`src/rtl/adder_sched_pkg.sv`:
```
// Shared types and default constants for the adder scheduler slice.
package adder_sched_pkg;

    localparam int ADDER_WIDTH = 16;
    localparam int ADDER_LAT   = 4;
    // Wide enough to name any of up to 8 requesters.
    localparam int ID_W        = 3;

    typedef struct packed {
        logic            valid;
        logic [ID_W-1:0] id;
    } tag_t;

    typedef struct packed {
        logic [ID_W-1:0]        id;
        logic [ADDER_WIDTH-1:0] sum;
        logic                   cout;
    } resp_t;

endpackage

```
`src/rtl/adder_resp_fifo.sv`:
```
// Synchronous response FIFO. Storage is cleared on reset so the head reads zero.
module adder_resp_fifo
    import adder_sched_pkg::*;
#(
    parameter  int DEPTH = 8,
    localparam int CW    = $clog2(DEPTH + 1)
) (
    input  logic          clk,
    input  logic          rst_n,
    input  logic          push,
    input  resp_t         wdata,
    input  logic          pop,
    output resp_t         rdata,
    output logic          full,
    output logic          empty,
    output logic [CW-1:0] count
);

    localparam int PW = (DEPTH > 1) ? $clog2(DEPTH) : 1;

    resp_t         mem [DEPTH];
    logic [PW-1:0] wr_ptr;
    logic [PW-1:0] rd_ptr;
    logic          do_push;
    logic          do_pop;

    function automatic logic [PW-1:0] bump(input logic [PW-1:0] p);
        return (p == PW'(DEPTH - 1)) ? '0 : p + PW'(1);
    endfunction

    assign empty   = (count == '0);
    assign full    = (count == CW'(DEPTH));
    assign do_pop  = pop && !empty;
    // A pop in the same cycle frees the slot, so push+pop works even when full.
    assign do_push = push && (!full || do_pop);
    assign rdata   = mem[rd_ptr];

    // Pointer, occupancy and storage update.
    always_ff @(posedge clk) begin
        if (!rst_n) begin
            wr_ptr <= '0;
            rd_ptr <= '0;
            count  <= '0;
            for (int i = 0; i < DEPTH; i++) mem[i] <= '0;
        end else begin
            if (do_push) begin
                mem[wr_ptr] <= wdata;
                wr_ptr      <= bump(wr_ptr);
            end
            if (do_pop) rd_ptr <= bump(rd_ptr);
            case ({do_push, do_pop})
                2'b10:   count <= count + CW'(1);
                2'b01:   count <= count - CW'(1);
                default: ;
            endcase
        end
    end

    // A push that finds no room would lose a result.
    always_ff @(posedge clk) begin
        if (rst_n) assert (!(push && full && !pop));
    end

endmodule

```
`src/rtl/adder_sched.sv`:
```
// Round-robin scheduler sharing one pipelined adder among NREQ requesters.
//
// Handshakes: a request transfers on the rising edge where req_valid[i] and
// req_ready[i] are both high; a response transfers on the edge where
// resp_valid and resp_ready are both high. Ready never depends on the same
// cycle's pop, and valid is never withdrawn by the scheduler once raised.
module adder_sched
    import adder_sched_pkg::*;
#(
    parameter  int WIDTH      = ADDER_WIDTH,
    parameter  int NREQ       = 4,
    parameter  int ADD_LAT    = ADDER_LAT,
    parameter  int FIFO_DEPTH = 8,
    localparam int IDW        = $clog2(NREQ)
) (
    input  logic                  clk,
    input  logic                  rst_n,
    input  logic [NREQ-1:0]       req_valid,
    input  logic [NREQ*WIDTH-1:0] req_a,
    input  logic [NREQ*WIDTH-1:0] req_b,
    input  logic [NREQ-1:0]       req_cin,
    output logic [NREQ-1:0]       req_ready,
    output logic [WIDTH-1:0]      add_a,
    output logic [WIDTH-1:0]      add_b,
    output logic                  add_cin,
    input  logic [WIDTH-1:0]      add_s,
    input  logic                  add_cout,
    output logic                  resp_valid,
    input  logic                  resp_ready,
    output logic [IDW-1:0]        resp_id,
    output logic [WIDTH-1:0]      resp_sum,
    output logic                  resp_cout
);

    localparam int UW = $clog2(FIFO_DEPTH + 1);

    logic [IDW-1:0] rr;
    logic [IDW-1:0] gnt_id;
    logic           found;
    logic           issue;
    logic [UW-1:0]  used;
    tag_t           tag_q [ADD_LAT];
    logic           push;
    logic           pop;
    resp_t          push_data;
    resp_t          head;
    logic           fifo_full;
    logic           fifo_empty;
    logic [UW-1:0]  fifo_count;
    int             idx;

    // Search from rr for the first valid requester; gate by credit and reset.
    always_comb begin
        found  = 1'b0;
        gnt_id = '0;
        idx    = 0;
        for (int i = 0; i < NREQ; i++) begin
            idx = int'(rr) + i;
            if (idx >= NREQ) idx = idx - NREQ;
            if (!found && req_valid[idx]) begin
                found  = 1'b1;
                gnt_id = IDW'(idx);
            end
        end
        issue     = rst_n && found && (used < UW'(FIFO_DEPTH));
        req_ready = issue ? (NREQ'(1) << gnt_id) : '0;
        add_a     = issue ? req_a[int'(gnt_id)*WIDTH +: WIDTH] : '0;
        add_b     = issue ? req_b[int'(gnt_id)*WIDTH +: WIDTH] : '0;
        add_cin   = issue ? req_cin[gnt_id] : 1'b0;
    end

    // Pointer moves just past the winner; holds when nothing is granted.
    always_ff @(posedge clk) begin
        if (!rst_n) rr <= '0;
        else if (issue) rr <= (gnt_id == IDW'(NREQ - 1)) ? '0 : gnt_id + IDW'(1);
    end

    // Tag pipeline tracks the adder: last stage lines up with add_s/add_cout.
    always_ff @(posedge clk) begin
        if (!rst_n) begin
            for (int i = 0; i < ADD_LAT; i++) tag_q[i] <= '0;
        end else begin
            tag_q[0] <= '{valid: issue, id: ID_W'(gnt_id)};
            for (int i = 1; i < ADD_LAT; i++) tag_q[i] <= tag_q[i-1];
        end
    end

    assign push      = tag_q[ADD_LAT-1].valid;
    assign push_data = '{id: tag_q[ADD_LAT-1].id, sum: add_s, cout: add_cout};
    assign pop       = resp_valid && resp_ready;

    // Credits cover every op in flight plus every entry waiting in the FIFO.
    always_ff @(posedge clk) begin
        if (!rst_n) used <= '0;
        else begin
            case ({issue, pop})
                2'b10:   used <= used + UW'(1);
                2'b01:   used <= used - UW'(1);
                default: ;
            endcase
        end
    end

    adder_resp_fifo #(.DEPTH(FIFO_DEPTH)) u_fifo (
        .clk   (clk),
        .rst_n (rst_n),
        .push  (push),
        .wdata (push_data),
        .pop   (pop),
        .rdata (head),
        .full  (fifo_full),
        .empty (fifo_empty),
        .count (fifo_count)
    );

    assign resp_valid = !fifo_empty;
    assign resp_id    = head.id[IDW-1:0];
    assign resp_sum   = head.sum;
    assign resp_cout  = head.cout;

    // Credit bookkeeping invariants: FIFO never holds more than the credits taken.
    always_ff @(posedge clk) begin
        if (rst_n) begin
            assert (fifo_count <= used);
            assert (!fifo_full || used == UW'(FIFO_DEPTH));
            assert (fifo_empty || int'(head.id) < NREQ);
        end
    end

endmodule

```
`config.mk`:
```
export PLATFORM = asap7
export DESIGN_NAME = adder_sched
export DESIGN_NICKNAME = d
export VERILOG_FILES = /design/src/rtl/adder_sched_pkg.sv /design/src/rtl/adder_resp_fifo.sv /design/src/rtl/adder_sched.sv
export SDC_FILE = /design/constraint.sdc
export NUM_CORES = 1
export LEC_CHECK = 0
export BUFFER_PORTS_ARGS = -buffer_cell BUFx2_ASAP7_75t_R
export CAP_MARGIN = 25
export CORE_MARGIN = 1
export CORE_UTILIZATION = 30
export CORNER = TC
export CTS_CLUSTER_DIAMETER = 5
export DETAILED_ROUTE_END_ITERATION = 10
export HOLD_SLACK_MARGIN = 5.0
export SYNTH_ARGS = -nofsm -noshare
export SYNTH_HDL_FRONTEND = slang
export SYNTH_SLANG_ARGS = --single-unit
```
`constraint.sdc`:
```
# times in ps, capacitances in fF
create_clock -name clk -period 883 [get_ports clk]
set_clock_uncertainty 5 [all_clocks]
set_input_delay 176.6 -clock clk [delete_from_list [all_inputs] [get_ports clk]]
set_output_delay 176.6 -clock clk [all_outputs]
set_load 2 [all_outputs]
```
==> results.md, run 1 <==
- GR Overflow Total: 0
- Final WL: 3.94 mm
- DP HPWL: 2.46 mm
- Setup TNS: 0 ps
- Root buf cell: BUFx8
- Share of the synthesized area in the top cell type: 0.363
- Hold_buf cts: 0
- Area growth syn-to-layout: 12.6%
- Die Height: 24.1 um
- Syn avg cell area: 0.119 um^2
- Post-Synthesis Cells: 1240
- Largest net degree at the start of global routing: 155
- # Max-Cap Violations: 0
- Drt first pass iters: 4
- Most used DFF post-synth: DFFHQNx1
- P_sw: 268 uW
- Status: complete, no violations
- Crit end category: output pin
- Startpoint types: primary input
- Register area share after synthesis: 0.363
- Final Hold Viols: 0
- Worst path arrival time: 493 ps
- Final #Nets: 1521
- CP max-delay cell: OR2x2
- Worst-Margin Slew: 255 ps
- Tcrit/Tclk final: 0.764
- R2R Path Start: u_fifo.count[2]
- TritonCTS clock tree: done
- Share of cells above drive strength 1: 0.347
- Sequential share of power: 0.333
- Switch share: 0.315
- CP Buf/Inv Count: 3
- PortBufs: 212
- Hold Path Class: flip-flop to flip-flop
- Via count of the first global-routing pass: 10500
- Num ports: 213
- WL M4: 456 um
- M3 WL: 1.75 mm
- Placeable Area: 483 um^2
- RSZ-0062 raised after global routing: false
- Post-CTS setup buffer count: 0
- Syn_nets: 1399
- Initial Util: 0.305
- Clk pwr share: 0.309
- Num CTS Buffers: 17
- Synth area leaders: DFFHQNx1 36%, AO21x1 14%, OA211x2 10%, AND3x1 7.9%, INVx1 5.0%
- Hold EP: tag_q[1][0]
- Combinational Power Share: 0.358
- # H-tree levels: 4
- Wire per inst: 2.56 um
- Top delay family on crit path: compound AO/OA/AOI/OAI gates
- WP data required: 701 ps
- Number of antenna diodes: 0
- GP Congestion: 0.555
- Resize count post-CTS: 0
- Die width: 24.1 um
- Pwr/cell area: 5140 mW/mm^2
- Worst-path maximum fanout: 68
- Number of DRC markers in iteration 0: 338
- Synth Cell Area: 147 um^2
- Yosys warns: 1
- Slew Limit Headroom: 0.202
- Min-Delay Startpoint: tag_q[0][0]
- Final Instance Area: 166 um^2
- Async S/R FF share, synth: 0
- First-pass GRT wire length: 5.83 mm
- Clock sink count: 183
- Worst reg2reg endpoint: u_fifo.count[3]
- Min-Delay Path Depth: 1
- Int Power: 582 uW
- Leak pwr: 0.162 uW
- Critical path, cell by cell: BUFx2, OR2x2, OAI21x1, BUFx3, AO21x1, AO22x2, BUFx2
- Total track usage: 0.0791
- Yosys cell types: 33
- Register bit total from synthesis: 183
- Placement Cell Area: 158 um^2
- Crit-path max cell delay: 86 ps
- Drt via density: 7.82
- Fin Hold WS: 39.8 ps
- Fmax achieved: 1480 MHz
- Fin crit period: 675 ps
- CTS clk-pin slew, worst paths: 13 ps
- Max IR drop VDD: 2490 uV
- Insertion delay to the later sink of the worst-skew pair: 80 ps
- DR vias: 12000
- Worst reg2reg path depth: 9
- Post-DRT Antenna Nets: 0
- Full die area: 583 um^2
- M2 wire length: 1.50 mm
- Row cnt: 81
- # setup viols final: 0
- Count of final max-slew check failures: 0
- Clock Path Buffers: 2
- Area leader, netlist: DFFHQNx1
- Drt drc: 0
- Setup Crit Path Kind: primary input to output pin
- R2r setup slk: 538 ps
- Cell mode on critical path: BUFx2
- Power Total: 850 uW
## logic make-up after synthesis
group | Yosys count | synth area share
adders and majority gates | 3 | 0.00416
xor gates and xnor gates | 8 | 0.00872
buffers and inverters | 284 | 0.116
and+or+nand+nor | 301 | 0.185
DFF | 183 | 0.363
AOI/OAI and AO/OA | 461 | 0.324
## metal layers
metal  global-route usage  up-vias  part of all wire
M1                      -     4556                 -
M2                  0.182     6397              0.38
M3                  0.143      883              0.45
M4                 0.0351      176              0.12
M5                 0.0301        0             0.058
M6                      0        0                 0
M7                      0        -                 0
## area by class of cell
class                      count  area, um^2
clock buffer                  28        6.91
clock inverter                 4       0.321
fill                        2276         317
inverter                     168        7.35
multi-input combinational    773        76.7
sequential                   183        53.4
tap                          162        4.72
timing repair buffer         219        16.1
## how the worst max path moves through the flow
stage	from	to	slack, ps	cells past startpoint
after floorplan	req_valid[0]	add_b[5]	340	7
after global placement	req_valid[1]	add_a[8]	226	7
after detailed placement	req_valid[1]	add_a[6]	221	7
after CTS	req_valid[1]	add_a[8]	220	7
after global routing	flip-flop	resp_sum[3]	189	5
final	req_valid[1]	add_b[3]	208	7
## stage by stage
stage,cells,setup slack [ps],util
5_1_grt,1537,189,0.343
3_5_place_dp,1505,221,0.328
4_1_cts,1537,220,0.343
3_3_place_gp,1505,226,0.328
6_report,1537,208,0.343
2_1_floorplan,1240,340,-
## synthesized netlist by cell type, drive strengths merged (5+ instances only)
library cell,count
OR2,5
NOR2,31
AO32,20
AO21,231
AND2,13
AND3,133
AND4,5
AO22,34
BUF,116
OA211,132
OR3,37
OAI21,15
XNOR2,7
OR4,6
INV,168
OA21,26
NAND2,68
DFFHQN,183
## power groups by stage
stage          clock network [uW]  registers [uW]  logic (uW)
6_report                      262             283         305
3_3_place_gp                    0             290         304
5_1_grt                       273             284         319
3_5_place_dp                    0             290         305
2_1_floorplan                   0             277         259
4_1_cts                       265             283         306
## sequential cells by signal (all words and copies together), names as in the netlist, named ones only
signal,cells
rr,2
u_fifo.wr_ptr,3
u_fifo.mem,152
tag_q,12
used,4
u_fifo.count,4
u_fifo.rd_ptr,3
## placed cells by master (no fill, tap or decap), types with 3 or more instances in the layout
master    synthesis  final
AND2x2           13     13
NOR2x1           31     31
OAI21x1          15     15
AO22x1            4      4
FAx1              3      3
OR4x1             3      3
BUFx3            22      7
AND5x2            3      3
BUFx2            82    215
OA21x2           26     26
OA211x2         132    132
AND3x1          132    132
OR2x2             5      5
AND4x1            4      4
AO22x2           30     30
INVx1           168    168
BUFx16f           0     16
AO32x1           20     20
NAND2x1          68     68
XNOR2x2           7      7
OR3x1            37     37
AO21x1          230    230
BUFx4f            2      4
OR4x2             3      3
INVx3             0      3
DFFHQNx1        183    181
Power figures use the tool's default switching activity.
==> run 2: changes to the inputs <==
==> constraint.sdc (replaced) <==
# times in ps, capacitances in fF
create_clock -name clk -period 630 [get_ports clk]
set_clock_uncertainty 5 [all_clocks]
set_input_delay 126 -clock clk [delete_from_list [all_inputs] [get_ports clk]]
set_output_delay 126 -clock clk [all_outputs]
set_load 2 [all_outputs]
==> results.md, run 2 (synthesis results as in run 1) <==
- Number of antenna diodes: 0 (unchanged)
- Multi-input gate area: 76.7 um^2 (unchanged)
- Root buf cell: BUFx8 (unchanged)
- Fin Hold WS: 40.2 ps (was 39.8 ps)
- DP HPWL: 2.48 mm (was 2.46 mm)
- Insertion delay to the later sink of the worst-skew pair: 81 ps (was 80 ps)
- GP Congestion: 0.593 (was 0.555)
- Final WL: 3.98 mm (was 3.94 mm)
- DR vias: 12000 (about the same)
- Die width: 24.1 um (unchanged)
- Drt drc: 0 (unchanged)
- R2R Path Start: u_fifo.count[2] (unchanged)
- DP Worst Slack: 111 ps (was 221 ps)
- Post-DRT Antenna Nets: 0 (unchanged)
- RSZ-0062 raised after global routing: false (unchanged)
- CTS clk-pin slew, worst paths: 13 ps (about the same)
- CP max-delay cell: OA211x2 (was OR2x2)
- Pwr/cell area: 7330 mW/mm^2 (was 5140 mW/mm^2)
- Wire per inst: 2.58 um (was 2.56 um)
- FF/Latch Area: 53.4 um^2 (unchanged)
- Fillers: 2320 (was 2276)
- Initial Util: 0.305 (unchanged)
- Critical path, cell by cell: BUFx6f, OA211x2, OR3x1, OA21x2, BUFx2 (was BUFx2, OR2x2, OAI21x1, BUFx3, AO21x1, AO22x2, BUFx2)
- Hold EP: tag_q[3][0] (was tag_q[1][0])
- Worst path arrival time: 417 ps (was 493 ps)
- TritonCTS clock tree: done (unchanged)
- # H-tree levels: 4 (unchanged)
- Total track usage: 0.0805 (was 0.0791)
- Row cnt: 81 (unchanged)
- Most common cell after layout, fill and taps aside: AO21x1 (unchanged)
- Status: complete, no violations (unchanged)
- Drt first pass iters: 5 (was 4)
- PortBufs: 212 (unchanged)
- Min-Delay Path Depth: 1 (unchanged)
- Drt via density: 7.80 (was 7.82)
- Min-Delay Startpoint: tag_q[2][0] (was tag_q[0][0])
- Largest register FFs: 152 (unchanged)
- Placeable Area: 483 um^2 (unchanged)
- Worst-path maximum fanout: 93 (was 68)
- Biggest regs: u_fifo.mem (152), tag_q (12) (unchanged)
- Leak pwr: 0.164 uW (was 0.162 uW)
- Most frequent cells in the layout: 230 x AO21x1, 216 x BUFx2, 181 x DFFHQNx1, 168 x INVx1 (was 230 x AO21x1, 215 x BUFx2, 181 x DFFHQNx1, 168 x INVx1)
- Post-CTS setup buffer count: 0 (unchanged)
- Reg with most FFs: u_fifo.mem (unchanged)
- Share of cells above drive strength 1: 0.348 (was 0.347)
- Final #Nets: 1524 (was 1521)
- Fmax achieved: 1820 MHz
- R2r setup slk: 283 ps (was 538 ps)
- Clock sink count: 183 (unchanged)
- Resize count post-CTS: 0 (unchanged)
- Util after Layout: 0.345 (was 0.343)
- Max IR drop VDD: 2960 uV (was 2490 uV)
- Largest net degree at the start of global routing: 96 (was 155)
- GR Overflow Total: 0 (unchanged)
- Worst-Margin Slew: 251 ps (was 255 ps)
- Count of final max-slew check failures: 0 (unchanged)
- Setup Crit Path Kind: flip-flop to output pin (was primary input to output pin)
- Crit-path max cell delay: 89 ps (was 86 ps)
- Number of DRC markers in iteration 0: 352 (was 338)
- Num CTS Buffers: 17 (unchanged)
- Worst setup slack after layout: 81.6 ps (was 208 ps)
- Fin crit period: 548 ps
- Crit end category: output pin (unchanged)
- Area growth syn-to-layout: 13.2% (was 12.6%)
- Final Hold Viols: 0 (unchanged)
- Slew Limit Headroom: 0.217 (was 0.202)
- Full die area: 583 um^2 (unchanged)
- Startpoint types: flip-flop (was primary input)
- First-pass GRT wire length: 5.90 mm (was 5.83 mm)
- Tcrit/Tclk final: 0.871
- Worst reg2reg path depth: 9 (unchanged)
- # setup viols final: 0 (unchanged)
- Via count of the first global-routing pass: 10700 (was 10500)
- Hold_buf cts: 0 (unchanged)
- Hold Path Class: flip-flop to flip-flop (unchanged)
- Placed cells: 1508 (was 1505)
- WP data required: 499 ps (was 701 ps)
- Clock Path Buffers: 2 (unchanged)
- Non-Filler Instances: 1540 (was 1537)
- Worst reg2reg endpoint: u_fifo.count[3] (unchanged)
- Num ports: 213 (unchanged)
- # Max-Cap Violations: 0 (unchanged)
- Die Height: 24.1 um (unchanged)
- Setup TNS: 0 ps (unchanged)
==> run 2: area by class of cell <==
cell class,instances,area share
Clock inverter,3,0.00149
Sequential cell,183,0.321
Timing Repair Buffer,222,0.0999
Inverter,168,0.0441
Multi-Input combinational cell,773,0.461
Tap cell,162,0.0284
Clock buffer,29,0.0449
==> run 2: routing by layer <==
| layer | global-route usage | vias up | routed length, um |
|---|---|---|---|
| M6 | 0 | 0 | 0 |
| M1 | - | 4562 | - |
| M5 | 0.0372 | 0 | 254 |
| M7 | 0 | - | 0 |
| M4 | 0.0325 | 176 | 432 |
| M2 | 0.188 | 6513 | 1560 |
| M3 | 0.142 | 763 | 1730 |
==> run 2: report_power, final <==
part / total [uW] / switching [uW] / leakage [uW] / internal (uW)
clock network: 392 / 142 / 0.0118 / 250
registers: 384 / 13.0 / 0.0404 / 371
logic: 445 / 225 / 0.111 / 220
total: 1220 / 380 / 0.164 / 841
==> run 2: worst max-delay path: cells and delay by family, from the launching register on <==
| kind | cells | cell delay (ps) |
|---|---|---|
| AO/OA/AOI/OAI | 2 | 110 |
| buffers and inverters | 2 | 62 |
| flip-flops | 1 | 70 |
| AND/OR/NAND/NOR | 1 | 32 |
==> run 2: stage by stage <==
| stage | power (uW) | cell area, um^2 |
|---|---|---|
| 2_1_floorplan | 753 | 147 |
| 3_3_place_gp | 837 | 159 |
| 3_5_place_dp | 836 | 159 |
| 4_1_cts | 1220 | 167 |
| 5_1_grt | 1250 | 167 |
| 6_report | 1220 | 167 |
==> run 2: worst max-delay path by stage <==
stage               slack, ps            to  cells after the start
floorplan                 188      add_b[5]                      7
global placement          111      add_b[4]                      8
detailed placement        111      add_a[6]                      6
CTS                        97     add_a[15]                      7
global route               76      add_a[8]                      7
finish                     82  resp_sum[10]                      5
